## config.mk

```make
export PLATFORM = ihp-sg13g2
export DESIGN_NAME = bus_initiator
export DESIGN_NICKNAME = d
export VERILOG_FILES = /design/src/rtl/bus_initiator.sv
export SDC_FILE = /design/constraint.sdc
export NUM_CORES = 1
export LEC_CHECK = 0
export ABC_AREA = 1
export BUFFER_PORTS_ARGS = -buffer_cell sg13g2_buf_4
export CAP_MARGIN = 40
export CORE_MARGIN = 20
export CORE_UTILIZATION = 35
export CTS_BUF_LIST = sg13g2_buf_8
export DETAILED_ROUTE_END_ITERATION = 8
export MAX_ROUTING_LAYER = Metal4
export PLACE_DENSITY = 0.59
export SLEW_MARGIN = 25
export SYNTH_ARGS = -nofsm -noshare
export SYNTH_HDL_FRONTEND = slang
export SYNTH_SLANG_ARGS = --single-unit
export TNS_END_PERCENT = 30
```

## constraint.sdc

```tcl
create_clock -name clk -period 1.1 [get_ports clk]
set_input_delay 0.11 -clock clk [delete_from_list [all_inputs] [get_ports clk]]
set_output_delay 0.11 -clock clk [all_outputs]
set_load 0.03 [all_outputs]
```

## src/rtl/bus_initiator.sv

```systemverilog
`default_nettype none
// ============================================================================
//  Module      : bus_initiator
//  Description : Clocked initiator for the native parallel bus. Turns one
//                valid/ready request at a time into a bus cycle on
//                r_wn/addr/wdata and returns a valid/ready response.
//                Writes commit on the falling edge of r_wn; reads sample the
//                OR-combined endpoint rdata after READ_WAIT cycles.
//  Revision    : 1.0 - initial release
// ============================================================================
module bus_initiator #(
    parameter int ADDR_WIDTH = 8,
    parameter int DATA_WIDTH = 8,
    parameter int READ_WAIT  = 2,
    parameter int WR_LOW     = 1
) (
    input  logic                  clk,
    input  logic                  rst_n,
    input  logic                  req_valid,
    output logic                  req_ready,
    input  logic                  req_r_wn,
    input  logic [ADDR_WIDTH-1:0] req_addr,
    input  logic [DATA_WIDTH-1:0] req_wdata,
    output logic                  rsp_valid,
    input  logic                  rsp_ready,
    output logic                  rsp_r_wn,
    output logic [DATA_WIDTH-1:0] rsp_rdata,
    output logic                  r_wn,
    output logic [ADDR_WIDTH-1:0] addr,
    output logic [DATA_WIDTH-1:0] wdata,
    input  logic [DATA_WIDTH-1:0] rdata
);

    // One shared down-counter serves both the read wait and the write low phase
    localparam int CNT_MAX = (READ_WAIT > WR_LOW) ? READ_WAIT : WR_LOW;
    localparam int CNT_W   = (CNT_MAX > 1) ? $clog2(CNT_MAX) : 1;
    localparam logic [CNT_W-1:0] RD_CNT_INIT = CNT_W'(READ_WAIT - 1);
    localparam logic [CNT_W-1:0] WR_CNT_INIT = CNT_W'(WR_LOW - 1);

    localparam logic [2:0] S_IDLE     = 3'd0;
    localparam logic [2:0] S_WR_SETUP = 3'd1;
    localparam logic [2:0] S_WR_LOW   = 3'd2;
    localparam logic [2:0] S_WR_HOLD  = 3'd3;
    localparam logic [2:0] S_RD_WAIT  = 3'd4;
    localparam logic [2:0] S_RESP     = 3'd5;

    logic [2:0]            state_q,     state_d;
    logic [CNT_W-1:0]      cnt_q,       cnt_d;
    logic [ADDR_WIDTH-1:0] addr_q,      addr_d;
    logic [DATA_WIDTH-1:0] wdata_q,     wdata_d;
    logic                  r_wn_q,      r_wn_d;
    logic                  req_ready_q, req_ready_d;
    logic                  rsp_valid_q, rsp_valid_d;
    logic                  rsp_r_wn_q,  rsp_r_wn_d;
    logic [DATA_WIDTH-1:0] rsp_rdata_q, rsp_rdata_d;
    logic                  accept;

    assign accept = req_valid && req_ready_q;

    // State register
    always_ff @(posedge clk or negedge rst_n) begin
        if (!rst_n) begin
            state_q <= S_IDLE;
        end else begin
            state_q <= state_d;
        end
    end

    // Next-state logic: fixed setup/hold around the write low phase
    always_comb begin
        state_d = state_q;
        case (state_q)
            S_IDLE:     if (accept) state_d = req_r_wn ? S_RD_WAIT : S_WR_SETUP;
            S_WR_SETUP: state_d = S_WR_LOW;
            S_WR_LOW:   if (cnt_q == '0) state_d = S_WR_HOLD;
            S_WR_HOLD:  state_d = S_RESP;
            S_RD_WAIT:  if (cnt_q == '0) state_d = S_RESP;
            S_RESP:     if (rsp_ready) state_d = S_IDLE;
            default:    state_d = S_IDLE;
        endcase
    end

    // Output/datapath next values; every port is driven from a register
    always_comb begin
        cnt_d       = cnt_q;
        addr_d      = addr_q;
        wdata_d     = wdata_q;
        rsp_valid_d = rsp_valid_q;
        rsp_r_wn_d  = rsp_r_wn_q;
        rsp_rdata_d = rsp_rdata_q;
        case (state_q)
            S_IDLE: begin
                if (accept) begin
                    addr_d  = req_addr;
                    wdata_d = req_wdata;
                    cnt_d   = RD_CNT_INIT;
                end
            end
            S_WR_SETUP: cnt_d = WR_CNT_INIT;
            S_WR_LOW: begin
                if (cnt_q != '0) cnt_d = cnt_q - CNT_W'(1);
            end
            S_WR_HOLD: begin
                rsp_valid_d = 1'b1;
                rsp_r_wn_d  = 1'b0;
                rsp_rdata_d = '0;
            end
            S_RD_WAIT: begin
                if (cnt_q == '0) begin
                    rsp_valid_d = 1'b1;
                    rsp_r_wn_d  = 1'b1;
                    rsp_rdata_d = rdata;
                end else begin
                    cnt_d = cnt_q - CNT_W'(1);
                end
            end
            S_RESP: begin
                if (rsp_ready) rsp_valid_d = 1'b0;
            end
            default: ;
        endcase
        // r_wn falls only on entry to the write low phase
        r_wn_d      = (state_d != S_WR_LOW);
        req_ready_d = (state_d == S_IDLE) && !rsp_valid_d;
    end

    // Datapath and output registers
    always_ff @(posedge clk or negedge rst_n) begin
        if (!rst_n) begin
            cnt_q       <= '0;
            addr_q      <= '0;
            wdata_q     <= '0;
            r_wn_q      <= 1'b1;
            req_ready_q <= 1'b0;
            rsp_valid_q <= 1'b0;
            rsp_r_wn_q  <= 1'b1;
            rsp_rdata_q <= '0;
        end else begin
            cnt_q       <= cnt_d;
            addr_q      <= addr_d;
            wdata_q     <= wdata_d;
            r_wn_q      <= r_wn_d;
            req_ready_q <= req_ready_d;
            rsp_valid_q <= rsp_valid_d;
            rsp_r_wn_q  <= rsp_r_wn_d;
            rsp_rdata_q <= rsp_rdata_d;
        end
    end

    assign req_ready = req_ready_q;
    assign rsp_valid = rsp_valid_q;
    assign rsp_r_wn  = rsp_r_wn_q;
    assign rsp_rdata = rsp_rdata_q;
    assign r_wn      = r_wn_q;
    assign addr      = addr_q;
    assign wdata     = wdata_q;

endmodule
`default_nettype wire

```

## ihp-sg13g2_excerpts/config.mk

```make
# Excerpt of ihp-sg13g2/config.mk
# A value set with ?= is a default, which the design's own settings replace.
export DONT_USE_CELLS += \
sg13g2_lgcp_1 \
sg13g2_sighold \
sg13g2_slgcp_1 \
sg13g2_dfrbp_2
export IO_PLACER_V ?= Metal2
export IO_PLACER_H ?= Metal3
export CORE_MARGIN ?= 17.5
export PLACE_DENSITY ?= 0.65
export MIN_ROUTING_LAYER    ?= Metal2
export MAX_ROUTING_LAYER    ?= Metal5
```

## ihp-sg13g2_excerpts/tech.lef

```lef
# Excerpt of ihp-sg13g2/lef/sg13g2_tech.lef
LAYER Metal1
  TYPE ROUTING ;
  DIRECTION HORIZONTAL ;
  PITCH 0.42 ;
  WIDTH 0.16 ;
END Metal1
LAYER Metal2
  TYPE ROUTING ;
  DIRECTION VERTICAL ;
  PITCH 0.48 ;
  WIDTH 0.20 ;
END Metal2
LAYER Metal3
  TYPE ROUTING ;
  DIRECTION HORIZONTAL ;
  PITCH 0.42 ;
  WIDTH 0.20 ;
END Metal3
LAYER Metal4
  TYPE ROUTING ;
  DIRECTION VERTICAL ;
  PITCH 0.48 ;
  WIDTH 0.20 ;
END Metal4
LAYER Metal5
  TYPE ROUTING ;
  DIRECTION HORIZONTAL ;
  PITCH 0.42 ;
  WIDTH 0.20 ;
END Metal5
# Excerpt of ihp-sg13g2/lef/sg13g2_stdcell.lef
SITE CoreSite
  CLASS CORE ;
  SIZE 0.48 BY 3.78 ;
END CoreSite
```

## ihp-sg13g2_excerpts/setRC.tcl

```tcl
# Excerpt of ihp-sg13g2/setRC.tcl
# Resistance in kohm and capacitance in pF, per um of wire. Final timing uses extracted values instead.
set_layer_rc -layer Metal2 -resistance 2.53519E-03 -capacitance 1.69121E-04
set_layer_rc -layer Metal3 -resistance 1.54329E-03 -capacitance 1.82832E-04
set_layer_rc -layer Metal4 -resistance 6.31424E-04 -capacitance 1.66454E-04
set_layer_rc -layer Metal5 -resistance 6.84051E-04 -capacitance 8.57431E-05
set_wire_rc -signal -resistance 2.07259E-03 -capacitance 1.73072E-04
set_wire_rc -clock -resistance 2.48603E-03 -capacitance 1.44812E-04
```

## ihp-sg13g2_excerpts/cells.lib

```liberty
/* Parts of the Liberty data used for synthesis and timing (excerpt, values as in the source). It
   holds, for a selection of cell families, the type with the most instances after synthesis of run
   1. Some cells of the worst setup path after layout of run 1 are included. Delay tables are given
   for some arcs of that path. Everything else is left out. */
/* ihp-sg13g2/lib/sg13g2_stdcell_typ_1p20V_25C.lib */
library (sg13g2_stdcell_typ_1p20V_25C) {
  delay_model : table_lookup;
  capacitive_load_unit (1,pf);
  leakage_power_unit : "1pW";
  time_unit : "1ns";
  voltage_unit : "1V";
  nom_temperature : 25;
  nom_voltage : 1.2;
  operating_conditions (sg13g2_stdcell_typ_1p20V_25C) {
    process : 1;
    temperature : 25;
    voltage : 1.2;
  }
  lu_table_template (TIMING_DELAY_7x7ds1) {
    variable_1 : input_net_transition;
    variable_2 : total_output_net_capacitance;
  }
  cell (sg13g2_buf_1) {
    area : 7.2576;
    pin (X) {
      direction : "output";
      function : "A";
      timing () {
        related_pin : "A";
        timing_sense : positive_unate;
        timing_type : combinational;
        cell_rise (TIMING_DELAY_7x7ds1) {
          index_1 ("0.0186, 0.0966, 0.174, 0.3294, 0.6408, 1.263, 2.5074");
          index_2 ("0.001, 0.0234, 0.039, 0.0648, 0.108, 0.18, 0.3");
          values ( \
            "0.0497009, 0.115315, 0.158891, 0.230819, 0.350969, 0.551218, 0.884669", \
            "0.0829743, 0.149228, 0.192875, 0.26469, 0.385024, 0.585176, 0.91895", \
            "0.103788, 0.170779, 0.214343, 0.286279, 0.406452, 0.606907, 0.940268", \
            "0.132908, 0.202704, 0.246186, 0.317797, 0.437829, 0.63809, 0.971759", \
            "0.172056, 0.249008, 0.292117, 0.363637, 0.483223, 0.683356, 1.01661", \
            "0.224761, 0.315172, 0.358203, 0.429152, 0.5489, 0.747993, 1.08054", \
            "0.295565, 0.406667, 0.45348, 0.525325, 0.64542, 0.845755, 1.1786" \
          );
        }
      }
    }
    pin (A) {
      direction : "input";
      capacitance : 0.00226339;
      rise_capacitance : 0.00229273;
      fall_capacitance : 0.00223405;
    }
  }
  cell (sg13g2_dfrbpq_1) {
    area : 48.9888;
    cell_leakage_power : 510.516;
    pin (Q) {
      direction : "output";
      function : "IQ";
    }
    pin (CLK) {
      direction : "input";
      capacitance : 0.00276968;
      rise_capacitance : 0.00296935;
      fall_capacitance : 0.00253673;
    }
    pin (D) {
      direction : "input";
      capacitance : 0.00141962;
      rise_capacitance : 0.00140953;
      fall_capacitance : 0.00142972;
    }
    pin (RESET_B) {
      direction : "input";
      capacitance : 0.00508666;
      rise_capacitance : 0.00509659;
      fall_capacitance : 0.00507838;
    }
    ff (IQ,IQN) {
      clear : "RESET_B'";
      clocked_on : "CLK";
      next_state : "D";
    }
  }
  cell (sg13g2_inv_1) {
    area : 5.4432;
    cell_leakage_power : 63.0032;
    pin (Y) {
      direction : "output";
      function : "!(A)";
    }
    pin (A) {
      direction : "input";
      capacitance : 0.00286745;
      rise_capacitance : 0.0029192;
      fall_capacitance : 0.00281571;
    }
  }
  cell (sg13g2_inv_2) {
    area : 7.2576;
    pin (Y) {
      direction : "output";
      function : "!(A)";
      timing () {
        related_pin : "A";
        timing_sense : negative_unate;
        timing_type : combinational;
        cell_rise (TIMING_DELAY_7x7ds1) {
          index_1 ("0.0186, 0.0966, 0.174, 0.3294, 0.6408, 1.263, 2.5074");
          index_2 ("0.001, 0.0468, 0.078, 0.1296, 0.216, 0.36, 0.6");
          values ( \
            "0.0178818, 0.0843021, 0.127549, 0.198992, 0.318416, 0.517816, 0.849262", \
            "0.0336635, 0.126716, 0.171697, 0.243441, 0.362913, 0.562381, 0.893961", \
            "0.0413265, 0.160105, 0.210484, 0.285225, 0.40538, 0.604393, 0.936297", \
            "0.0504743, 0.212087, 0.275556, 0.362528, 0.490817, 0.692684, 1.02415", \
            "0.0607632, 0.287058, 0.372857, 0.486796, 0.641531, 0.862875, 1.20346", \
            "0.0707555, 0.383972, 0.507, 0.661913, 0.86813, 1.14253, 1.5285", \
            "0.0768273, 0.504002, 0.678295, 0.903117, 1.18919, 1.56176, 2.05379" \
          );
        }
      }
    }
    pin (A) {
      direction : "input";
      capacitance : 0.00567488;
      rise_capacitance : 0.0057764;
      fall_capacitance : 0.00557335;
    }
  }
  cell (sg13g2_nand2_1) {
    area : 7.2576;
    cell_leakage_power : 81.2456;
    pin (Y) {
      direction : "output";
      function : "!(A*B)";
    }
    pin (A) {
      direction : "input";
      capacitance : 0.00288593;
      rise_capacitance : 0.00292764;
      fall_capacitance : 0.00284422;
    }
    pin (B) {
      direction : "input";
      capacitance : 0.00297812;
      rise_capacitance : 0.00309603;
      fall_capacitance : 0.0028602;
    }
  }
  cell (sg13g2_nand3b_1) {
    area : 12.7008;
    pin (Y) {
      direction : "output";
      function : "!(!A_N*B*C)";
      timing () {
        related_pin : "B";
        timing_sense : negative_unate;
        timing_type : combinational;
        cell_fall (TIMING_DELAY_7x7ds1) {
          index_1 ("0.0186, 0.0966, 0.174, 0.3294, 0.6408, 1.263, 2.5074");
          index_2 ("0.001, 0.0234, 0.039, 0.0648, 0.108, 0.18, 0.3");
          values ( \
            "0.0562315, 0.19242, 0.285745, 0.439816, 0.697499, 1.12695, 1.84265", \
            "0.0810279, 0.225939, 0.319727, 0.47418, 0.73225, 1.16213, 1.87851", \
            "0.0980159, 0.25704, 0.352557, 0.507577, 0.765987, 1.19567, 1.91296", \
            "0.121287, 0.31072, 0.413477, 0.572987, 0.832639, 1.26295, 1.97972", \
            "0.153734, 0.397579, 0.516569, 0.692803, 0.964421, 1.39853, 2.11516", \
            "0.200712, 0.527741, 0.677613, 0.888549, 1.195, 1.65775, 2.38904", \
            "0.271947, 0.712413, 0.913553, 1.18291, 1.56147, 2.09513, 2.89043" \
          );
        }
      }
    }
    pin (A_N) {
      direction : "input";
      capacitance : 0.00222256;
      rise_capacitance : 0.00225252;
      fall_capacitance : 0.00219259;
    }
    pin (B) {
      direction : "input";
      capacitance : 0.00297309;
      rise_capacitance : 0.00307879;
      fall_capacitance : 0.00286738;
    }
    pin (C) {
      direction : "input";
      capacitance : 0.00298984;
      rise_capacitance : 0.00311115;
      fall_capacitance : 0.00286853;
    }
  }
  cell (sg13g2_o21ai_1) {
    area : 9.072;
    cell_leakage_power : 126.64;
    pin (Y) {
      direction : "output";
      function : "!((A1+A2)*B1)";
    }
    pin (A1) {
      direction : "input";
      capacitance : 0.00337155;
      rise_capacitance : 0.00346418;
      fall_capacitance : 0.00327892;
    }
    pin (A2) {
      direction : "input";
      capacitance : 0.0033406;
      rise_capacitance : 0.00352754;
      fall_capacitance : 0.00315366;
    }
    pin (B1) {
      direction : "input";
      capacitance : 0.00320963;
      rise_capacitance : 0.00329962;
      fall_capacitance : 0.00311964;
    }
  }
}
```

* Cells and area after synthesis of run 1, for the excerpt's cell types
** Instances and area
- dfrbpq_1 :: count 32, area 1567.6 sq um
- nand2_1 :: count 21, area 152.4 sq um
- inv_1 :: count 20, area 108.9 sq um
- o21ai_1 :: count 10, area 90.7 sq um
- nand3b_1 :: count 1, area 12.7 sq um
- inv_2 :: count 1, area 7.3 sq um
- other types (12) :: count 37, area 551.6 sq um
- total :: count 122, area 2491.2 sq um

* Cell delays on the worst setup path of the routed design of run 1
Extracted parasitics: loads include the wires, and delays are computed at the effective capacitance, not at the whole load.
** Launch
- Path type :: reg2reg
- Launch clock arrival :: 0.1649 ns
** Arc by arc
- dfrbpq_1 :: pins CLK->Q, edges rise->fall, input wire delay 0.0000 ns, input slew 0.0248 ns, load 0.0318 pF, arc delay 0.2306 ns
- nor2_2 :: pins B->Y, edges fall->rise, input wire delay 0.0002 ns, input slew 0.1029 ns, load 0.0174 pF, arc delay 0.1131 ns
- nand3b_1 :: pins B->Y, edges rise->fall, input wire delay 0.0002 ns, input slew 0.0978 ns, load 0.0102 pF, arc delay 0.1411 ns
- inv_2 :: pins A->Y, edges fall->rise, input wire delay 0.0001 ns, input slew 0.1121 ns, load 0.0068 pF, arc delay 0.0477 ns
- buf_1 :: pins A->X, edges rise->rise, input wire delay 0.0000 ns, input slew 0.0372 ns, load 0.0334 pF, arc delay 0.1508 ns
- nand2_1 :: pins A->Y, edges rise->fall, input wire delay 0.0010 ns, input slew 0.1416 ns, load 0.0044 pF, arc delay 0.0794 ns
- o21ai_1 :: pins B1->Y, edges fall->rise, input wire delay 0.0000 ns, input slew 0.0571 ns, load 0.0037 pF, arc delay 0.0485 ns
** At the end point
- Arrival :: 0.9776 ns
- Required time :: 1.1293 ns
- Path slack :: 0.1517 ns

==> Implementation_results.wiki, run 1 <==
{| class="wikitable"
! Metric !! Value
|-
| Clock network latency to the later pin of the worst-skew pair || 160 ps
|-
| Tmin final || 948.3 ps
|-
| Area of the multi-input gates || between 700 and 800 sq um
|-
| Number of input and output port buffers inserted || 56
|-
| Vias after detailed routing || approximately 1000
|-
| Filler Cell Count || 372
|-
| Global-route wire length before repair || roughly 7500 um
|-
| Setup slack after layout || around 150 ps
|-
| Final core utilization || 0.5271
|-
| Number of antenna-violating nets in the routed design || 0
|-
| Area grow syn2layout || 41.08%
|-
| Effective utilization at floorplan || 0.3736
|-
| Netlist area before placement || approximately 2500 sq um
|-
| Number of instances resized during post-cts repair || 0
|-
| Number of DRC markers in iteration 0 || 35
|-
| Nets in the synthesized netlist || around 150
|-
| Slew at the pin with the worst max-slew slack || around 280 ps
|-
| Part of the cycle the worst path needs || 0.8621
|-
| CP startpoint kind || flip-flop
|-
| Total power divided by cell area || approximately 1300 nW/um^2
|-
| Clock root buffer master || sg13g2_buf_8
|-
| Worst Path Class, Setup || reg -> reg
|-
| Vias/cell || just over 5
|-
| Peak Freq || about 1.1 GHz
|-
| Worst supply voltage drop on vdd || 6997 uV
|-
| Ant diodes || 0
|-
| Core ar. || 6668 sq um
|-
| Accumulated negative setup slack || 0 ps
|-
| Die Span X || approximately 120 um
|-
| Total routing resource utilization after global routing || 0.06452
|-
| Number of H-tree branching levels || 3
|-
| Number of nets in the layout || between 200 and 250
|-
| Height of the chip || ~120 um
|-
| CTS tree || done
|-
| CTS sink cnt || 32
|-
| Total area of sequential cells || around 1600 sq um
|-
| Overall overflow remaining after global route || 0
|-
| Clock buffer depth || 2
|-
| Cell count after synthesis || roughly 120
|-
| Number of register bits inferred by synthesis || 32
|-
| Run status || complete, no violations
|-
| Dominant cell type by area after synthesis || sg13g2_dfrbpq_1
|-
| Routed wl Metal3 || approximately 2300 um
|-
| Final hold violations || 0
|-
| Count of unresolved DRC violations after routing || 0
|-
| Number of max-fanout violations in the final report || 0
|-
| Normalized max-slew margin || 0.8875
|-
| Hold crit path type || in -> reg
|-
| CP Data Arrival Time || between 900 and 1000 ps
|-
| Yosys warnings || 1
|-
| Critical path capture point type || flip-flop
|-
| Clock edge transition at the registers on the reported setup and hold paths || around 20 ps
|-
| DIE AREA || 15470 sq um
|-
| Largest cells by area after synthesis || sg13g2_dfrbpq_1 63%, sg13g2_mux2_1 6.6%, sg13g2_nand2_1 6.1%
|-
| Final number of setup-violating endpoints || 0
|-
| Cell area after layout || 3514 sq um
|-
| CP required || about 1100 ps
|-
| Sequential fraction of the synthesis area || 0.6293
|-
| Cell Count Post-Placement || ~180
|-
| Routed Metal2 length || 2546 um
|-
| Slew Limit Fails || 0
|-
| Max capacitance violation total || 0
|-
| Hpwl dp || between 3000 and 4000 um
|-
| Final standard cell count with taps included and fillers excluded || 194
|-
| First-pass iteration count of the detailed router || 4
|-
| Via count of the first global-routing pass || 1115
|-
| Largest clock skew in the final design || 1.981 ps
|-
| Number of different library cells in the post-synthesis netlist || 18
|-
| Pin count of the biggest net entering global routing || 9
|-
| Pwr Total || 4.665 mW
|-
| I/O pins || 57
|-
| Mean post-synth cell area || ~20 sq um
|-
| Initial antenna violation count || 0
|-
| Dpl cell area || 3295 sq um
|-
| Number of standard-cell rows in the floorplan || 21
|-
| Final-layout worst hold slack || approximately 110 ps
|-
| Final routed wire length divided by cell count || between 20 and 30 um
|-
| TritonCTS buffer count || 9
|-
| Metal4 wirelength from detailed routing || ~22 um
|-
| Tap cells || 0
|-
| Static leakage || ~230 nW
|-
| Routability congestion estimate || 0.6505
|-
| Fraction of post-synthesis cell area in the top cell type by area || 0.6293
|-
| Worst slack after detailed placement || roughly 100 ps
|-
| Share of cells above drive strength 1 || 0.4021
|-
| RSZ-0062 raised after global routing || false
|-
| Total wirelength of the detailed-routed design || around 4900 um
|-
| Critical Path Fanout Max || 8
|}
[synth_stat cells]
cell type / number
sg13g2_nor2_1: 3
sg13g2_dfrbpq_1: 32
sg13g2_nand3_1: 4
sg13g2_nor2b_1: 3
sg13g2_inv_2: 1
sg13g2_nor2_2: 1
sg13g2_nand3b_1: 1
sg13g2_mux2_2: 7
sg13g2_o21ai_1: 10
sg13g2_or2_1: 1
sg13g2_buf_8: 1
sg13g2_nand2_2: 2
sg13g2_buf_16: 1
sg13g2_nor3_1: 4
sg13g2_mux2_1: 9
sg13g2_nand2_1: 21
sg13g2_nor3_2: 1
sg13g2_inv_1: 20
[kinds of logic (layout without fill, tap and decap cells)]
group / Yosys count / after routing / share of synthesized area
AOI/OAI and AO/OA: 10 / 10 / 0.03642
muxes: 16 / 16 / 0.1216
buffers and inverters: 23 / 95 / 0.07429
and+or+nand+nor: 41 / 41 / 0.1384
DFF: 32 / 32 / 0.6293
[state kept, by name, indices dropped and copies added, names as in the netlist]
register / cells
addr: 8
cnt_q: 1
r_wn: 1
req_ready: 1
rsp_r_wn: 1
rsp_rdata: 8
rsp_valid: 1
state_q: 3
wdata: 8
[power by group]
group / total, mW / switching (mW) / internal [mW]
Combinational: 1.41 / 0.728 / 0.680
Clock: 0.912 / 0.313 / 0.598
Sequential: 2.34 / 0.167 / 2.18
[placed cells by master, fill, tap and decap left out, drive strengths merged]
master | Yosys | routed
nor2 | 4 | 4
nor2b | 3 | 3
buf | 2 | 74
nand3b | 1 | 1
dfrbpq | 32 | 32
nand2 | 23 | 23
nor3 | 5 | 5
o21ai | 10 | 10
mux2 | 16 | 16
or2 | 1 | 1
nand3 | 4 | 4
inv | 21 | 21
[final timing paths]
check                      depth (start not counted)           end  slack [ps]          from
max in group asynchronous                          2  rsp_rdata[0]         670         rst_n
min in group asynchronous                          1          r_wn         150         rst_n
hold / removal                                     3  rsp_rdata[4]         110      rdata[4]
setup reg to reg                                   6  rsp_rdata[3]         150    state_q[0]
hold reg to reg                                    2  rsp_rdata[0]         300  rsp_rdata[0]
setup / recovery                                   6  rsp_rdata[3]         150    state_q[0]
[routing by layer]
| layer | global-route usage | share of wire | vias up |
|---|---|---|---|
| Metal3 | 0.07951 | 0.47 | 6 |
| Metal4 | 0 | 0.0045 | 0 |
| Metal1 | - | - | 560 |
| Metal5 | - | 0 | - |
| Metal2 | 0.1092 | 0.52 | 437 |
[critical path, cell delays in order, from the launching register on]
cell	delay [ps]
sg13g2_dfrbpq_1	230
sg13g2_nor2_2	110
sg13g2_nand3b_1	140
sg13g2_inv_2	50
sg13g2_buf_1	150
sg13g2_nand2_1	80
sg13g2_o21ai_1	50
[layout make-up]
cell class | count | share of cell area
multi-input cells | 67 | 0.2101
clock buffers | 9 | 0.06040
flip-flops and latches | 32 | 0.4461
repair buffers | 65 | 0.2504
inverters | 21 | 0.03304
[what timing repair did]
action                     in CTS  in global routing
setup buffers                   0                  1
setup endpoints to repair       0                  1
hold buffers                    0                  0
Power figures use the tool's default switching activity.
==> run 2: changes to the inputs <==
Settings changed: CORE_UTILIZATION 35 to 50, PLACE_DENSITY 0.59 to 0.81.
==> run 2 against run 1 <==
Effect of this change:
- first-iteration DRC count grew 71%
- combinational power barely moved
- die area decreased by 21%
- cell count up 0.52%
- via count rose by 3.4%
- critical endpoint is now rsp_rdata[2]
==> Implementation_results.wiki, run 2 (synthesis gave the netlist of run 1 again) <==
{| class="wikitable"
! Metric !! Value
|-
| DIE AREA || about 12000 sq um
|-
| Number of DRC markers in iteration 0 || 60
|-
| CP startpoint kind || flip-flop
|-
| Part of the cycle the worst path needs || 0.9171
|-
| Number of max-fanout violations in the final report || 0
|-
| Clock network fraction of design power || 0.192
|-
| Worst Path Class, Setup || reg -> reg
|-
| Ant diodes || 0
|-
| Critical path capture point type || flip-flop
|-
| Accumulated negative setup slack || 0 ps
|-
| Post-CTS repair timing setup buffer count || 0
|-
| Number of H-tree branching levels || 3
|-
| Final hold violations || 0
|-
| CTS tree || done
|-
| Worst supply voltage drop on vdd || between 9000 and 10000 uV
|-
| Clock edge transition at the registers on the reported setup and hold paths || roughly 20 ps
|-
| Switching portion of total power || 0.2632
|-
| Routability congestion estimate || about 0.65
|-
| Highest-count cells in the layout ignoring fill and taps || 57 x sg13g2_buf_4, 32 x sg13g2_dfrbpq_1, 21 x sg13g2_nand2_1
|-
| Area grow syn2layout || 41.66%
|-
| Slew at the pin with the worst max-slew slack || 287.0 ps
|-
| CP Data Arrival Time || about 1000 ps
|-
| Height of the chip || 110.6 um
|-
| Clock buffer depth || 2
|-
| Kind of cell adding the most delay to the critical path || simple AND/OR/NAND/NOR gates
|-
| Largest clock skew in the final design || between 1 and 1.5 ps
|-
| Critical path, cell by cell || nor2_2, nand3b_1, inv_2, buf_1, nand2_1, o21ai_1
|-
| Via count of the first global-routing pass || between 1000 and 1500
|-
| Hold crit path type || in -> reg
|-
| Worst Min Path Start || rdata[4]
|-
| Tap cells || 0
|-
| Total routing resource utilization after global routing || 0.08811
|-
| TritonCTS buffer count || 9
|-
| Routed Metal2 length || between 3000 and 4000 um
|-
| Final number of setup-violating endpoints || 0
|-
| Net load switching power || 1.230 mW
|-
| CTS sink cnt || 32
|-
| Static leakage || between 90 and 100 nW
|-
| Logic pwr share || 0.306
|-
| Overall overflow remaining after global route || 0
|-
| Total power divided by cell area || approximately 1300 nW/um^2
|-
| Run status || complete, no violations
|-
| First-pass iteration count of the detailed router || 4
|-
| Clock network latency to the later pin of the worst-skew pair || approximately 160 ps
|-
| Routed wl Metal3 || 2198 um
|-
| Depth of the worst hold-timing path || 3
|-
| Reg2reg start || state_q[0]
|-
| Number of antenna-violating nets in the routed design || 0
|-
| Filler Cell Count || approximately 180
|-
| End of the worst hold path || rsp_rdata[4]
|-
| Global-route wire length before repair || just under 8000 um
|-
| Area of the multi-input gates || 738.5 sq um
|-
| Total area of sequential cells || between 1500 and 2000 sq um
|-
| Clock root buffer master || sg13g2_buf_8
|-
| Count of unresolved DRC violations after routing || 0
|-
| Final standard cell count with taps included and fillers excluded || 195
|-
| Internal power summed over all cells || about 3.4 mW
|-
| Max capacitance violation total || 0
|-
| Number of input and output port buffers inserted || between 50 and 60
|-
| Vias after detailed routing || 1037
|-
| CP max stage cell || sg13g2_dfrbpq_1
|-
| Worst r2r path cells || 6
|-
| Worst reg2reg setup slack || about 91 ps
|-
| Critical Path Fanout Max || 8
|-
| Metal4 wirelength from detailed routing || about 58 um
|-
| Total wirelength of the detailed-routed design || between 5000 and 6000 um
|-
| Peak Freq || 0.9912 GHz
|-
| Buf+Inv Stages, Crit Path || 2
|-
| Share of cells above drive strength 1 || 0.4051
|-
| Tmin final || between 1000 and 1500 ps
|-
| Most common cell after layout, fill and taps aside || sg13g2_buf_4
|-
| Pin count of the biggest net entering global routing || 9
|-
| Final routed wire length divided by cell count || about 28 um
|-
| Normalized max-slew margin || 0.8855
|-
| Reg2Reg Capture Point || rsp_rdata[2]
|-
| Number of instances resized during post-cts repair || 0
|-
| CP required || about 1100 ps
|-
| Hold-fix buffer count after cts || 0
|-
| Die Span X || 110.6 um
|-
| Cell Count Post-Placement || 185
|-
| RSZ-0062 raised after global routing || false
|-
| Flop pwr share || 0.503
|-
| Number of nets in the layout || roughly 230
|-
| Vias/cell || between 5 and 6
|-
| Hpwl dp || 4343 um
|-
| I/O pins || 57
|-
| Effective utilization at floorplan || 0.5532
|-
| Slew Limit Fails || 0
|-
| Number of standard-cell rows in the floorplan || 17
|-
| Initial antenna violation count || 0
|-
| Core ar. || roughly 4500 sq um
|-
| Max stage delay on crit path || between 200 and 250 ps
|}
run 2: cell types whose count changed in the layout (fill, tap and decap cells not counted):
cell / change
sg13g2_buf_4: +1
run 2: worst max-delay path by stage:
stage               start      endpoint  slack [ps]  cells past startpoint
2_1_floorplan   req_ready       addr[2]         230                      6
3_5_place_dp   state_q[0]  rsp_rdata[2]         100                      6
6_report       state_q[0]  rsp_rdata[2]          90                      6
3_3_place_gp   state_q[0]  rsp_rdata[1]         170                      6
5_1_grt        state_q[0]  rsp_rdata[2]          20                      6
4_1_cts        state_q[0]  rsp_rdata[2]          90                      6
run 2: per-layer routing:
| layer | share of wire | GRT usage |
|---|---|---|
| Metal2 | 0.58 | 0.1718 |
| Metal3 | 0.41 | 0.09142 |
| Metal4 | 0.011 | 0 |
| Metal5 | 0 | - |
run 2: worst min-delay path: stages:
cell and delay (ps):
sg13g2_buf_4 60, sg13g2_nand2_1 40, sg13g2_o21ai_1 40
run 2: final cells by class:
cell class              instances  share of cell area
flip-flops and latches         32              0.4442
repair buffers                 66              0.2535
multi-input cells              67              0.2093
clock buffers                   9             0.06015
inverters                      21             0.03290
run 2: through the flow:
stage	power (mW)	worst slack, ps	hold slack, ps	instance area, sq um	util
3_5_place_dp	3.792	102.8	280.5	3309	0.7349
4_1_cts	4.714	88.31	101.6	3522	0.7820
5_1_grt	4.869	23.25	102.7	3529	0.7836
3_3_place_gp	3.735	174.1	273.2	3309	0.7349
6_report	4.672	91.15	110.3	3529	0.7836
2_1_floorplan	3.122	233.6	207.0	2491	-
run 2: power groups by stage:
stage | clock (mW) | combinational (mW) | sequential (mW)
detailed placement | 0 | 1.43 | 2.36
floorplan | 0 | 0.502 | 2.62
finish | 0.896 | 1.43 | 2.35
global placement | 0 | 1.40 | 2.34
CTS | 0.915 | 1.45 | 2.35
global route | 0.962 | 1.52 | 2.38
==> run 3: changes to the inputs <==
Settings changed: BUFFER_PORTS_ARGS -buffer_cell sg13g2_buf_4 to unset, CORE_UTILIZATION 50 to 62, DONT_BUFFER_PORTS set to 1, PLACE_DENSITY 0.81 to 0.82.
==> run 3 against run 2 <==
Effect of this change:
- sequential power is 14% higher
- power is 10% lower
- core utilization shrank 7.9 points
- via count decreased by 21%
- count of clock-buffer cells in the layout is the same
- fmax is 2.4% higher
- critical path depth increased by 1
- worst setup slack better by 23 ps
- die area down 13%
- global-route usage is 0.59 points lower
- sequential share of layout area grew 14 points
- worst hold slack lost 65 ps
- critical path type unchanged
- largest power group unchanged
- highest routed layer unchanged
==> Implementation_results.wiki, run 3 (synthesis gave the netlist of run 1 again) <==
{| class="wikitable"
! Metric !! Value
|-
| Run status || complete, no violations
|-
| Flop pwr share || 0.642
|-
| Pin count of the biggest net entering global routing || 33
|-
| Logic pwr share || 0.147
|-
| Number of DRC markers in iteration 0 || 84
|-
| Final-layout worst hold slack || 45.38 ps
|-
| Normalized max-slew margin || 0.9104
|-
| Vias after detailed routing || 822
|-
| Net load switching power || 1.108 mW
|-
| Tap cells || 0
|-
| Largest clock skew in the final design || around 1.4 ps
|-
| Tmin final || slightly below 1000 ps
|-
| Internal power summed over all cells || roughly 3.1 mW
|-
| Slew at the pin with the worst max-slew slack || 224.8 ps
|-
| Part of the cycle the worst path needs || 0.8959
|-
| Final core utilization || 0.7047
|-
| Cell area after layout || between 2000 and 3000 sq um
|-
| CTS tree || done
|-
| Total routing resource utilization after global routing || 0.08218
|-
| CTS sink cnt || 32
|-
| Final hold violations || 0
|-
| Die Span X || a little over 100 um
|-
| Worst supply voltage drop on vdd || between 10000 and 15000 uV
|-
| Switching portion of total power || 0.2643
|-
| Worst slack after detailed placement || between 70 and 80 ps
|-
| Number of max-fanout violations in the final report || 0
|-
| Number of standard-cell rows in the floorplan || 16
|-
| Worst reg2reg setup slack || between 100 and 150 ps
|-
| Max stage delay on crit path || 230 ps
|-
| Total wirelength of the detailed-routed design || ~4300 um
|-
| Count of unresolved DRC violations after routing || 0
|-
| Ant diodes || 0
|-
| Static leakage || just over 90 nW
|-
| Number of antenna-violating nets in the routed design || 0
|-
| Hpwl dp || ~3400 um
|-
| Hold-fix buffer count after cts || 0
|-
| Clock network fraction of design power || 0.211
|-
| Core ar. || around 3800 sq um
|-
| CP max stage cell || sg13g2_dfrbpq_1
|-
| Critical path, cell by cell || nor2_2, nand3b_1, buf_4, inv_2, buf_2, nand2_1, o21ai_1
|-
| Total power divided by cell area || 1565 nW/um^2
|-
| Number of nets in the layout || roughly 170
|-
| First-pass iteration count of the detailed router || 4
|-
| Effective utilization at floorplan || 0.6551
|-
| CP startpoint kind || flip-flop
|-
| Dpl cell area || between 2000 and 2500 sq um
|-
| Final routed wire length divided by cell count || around 32 um
|-
| Buf+Inv Stages, Crit Path || 3
|-
| Worst Path Class, Setup || reg -> reg
|-
| I/O pins || 57
|-
| Routability congestion estimate || between 0.6 and 0.7
|-
| Setup slack after layout || approximately 110 ps
|-
| Clock root buffer master || sg13g2_buf_8
|-
| Cell Count Post-Placement || 124
|-
| Final standard cell count with taps included and fillers excluded || about 130
|-
| Max capacitance violation total || 0
|-
| Critical Path Fanout Max || 8
|-
| Filler Cell Count || between 150 and 200
|-
| Highest-count cells in the layout ignoring fill and taps || 32 x sg13g2_dfrbpq_1, 21 x sg13g2_nand2_1, 20 x sg13g2_inv_1
|-
| Number of input and output port buffers inserted || 0
|-
| Area grow syn2layout || 7.575%
|-
| DIE AREA || approximately 11000 sq um
|-
| Slew Limit Fails || 0
|-
| Height of the chip || around 100 um
|-
| Via count of the first global-routing pass || about 850
|-
| Critical path capture point type || flip-flop
|-
| CP Data Arrival Time || between 1000 and 1500 ps
|-
| Hold crit path type || in -> async
|-
| Share of cells above drive strength 1 || 0.1716
|-
| Clock buffer depth || 2
|-
| Initial antenna violation count || 0
|-
| Clock network latency to the later pin of the worst-skew pair || ~160 ps
|-
| Kind of cell adding the most delay to the critical path || simple AND/OR/NAND/NOR gates
|-
| Final number of setup-violating endpoints || 0
|-
| Global-route wire length before repair || between 6000 and 7000 um
|-
| Overall overflow remaining after global route || 0
|-
| Most common cell after layout, fill and taps aside || sg13g2_dfrbpq_1
|-
| Accumulated negative setup slack || 0 ps
|-
| Peak Freq || between 1 and 1.5 GHz
|-
| Vias/cell || just over 6
|-
| Clock edge transition at the registers on the reported setup and hold paths || about 20 ps
|-
| Pwr Total || around 4.2 mW
|-
| Number of H-tree branching levels || 3
|-
| RSZ-0062 raised after global routing || false
|-
| TritonCTS buffer count || 9
|-
| CP required || about 1100 ps
|}
## run 3: changes by cell type in the layout (fill, tap and decap cells not counted)
| cell | previous run | this run |
|---|---|---|
| sg13g2_buf_4 | 57 | 1 |
| sg13g2_buf_1 | 8 | 3 |
## run 3: path summary, 6_finish.rpt
path,start,end,depth (start not counted)
setup / recovery,state_q[0],rsp_rdata[3],7
hold reg to reg,cnt_q,cnt_q,2
setup reg to reg,state_q[0],rsp_rdata[3],7
hold / removal,rst_n,addr[3],0
max in group asynchronous,rst_n,addr[0],0
min in group clk,rdata[7],rsp_rdata[7],2
## run 3: metal layers
metal   vias up  routed length (um)  GRT usage
Metal1      441                   -          -
Metal5        -                   0          -
Metal3       11                1667    0.08042
Metal4        0                  53          0
Metal2      370                2530     0.1667
## run 3: final cells by class
type	count	area (sq um)	share of cell area
Sequential cell	32	1568	0.5850
Multi-Input combinational cell	67	738.5	0.2756
Clock buffer	9	212.3	0.07921
Inverter	21	116.1	0.04333
Timing Repair Buffer	5	45.36	0.01693
## run 3: power groups by stage
stage	clock network (mW)	registers, mW	logic, mW
after floorplan	0	2.62	0.502
after global placement	0	2.69	0.571
after detailed placement	0	2.70	0.603
after CTS	0.896	2.69	0.610
after global routing	0.939	2.74	0.698
final	0.884	2.69	0.615
## run 3: worst register-to-register path: stages (launching register included)
cell	delay [ps]
sg13g2_dfrbpq_1	230
sg13g2_nor2_2	120
sg13g2_nand3b_1	120
sg13g2_buf_4	110
sg13g2_inv_2	30
sg13g2_buf_2	110
sg13g2_nand2_1	70
sg13g2_o21ai_1	50
## run 3: timing repair
item,CTS,global route
endpoints found under the setup margin,0,7
gates resized for setup,0,1
setup buffers,0,1
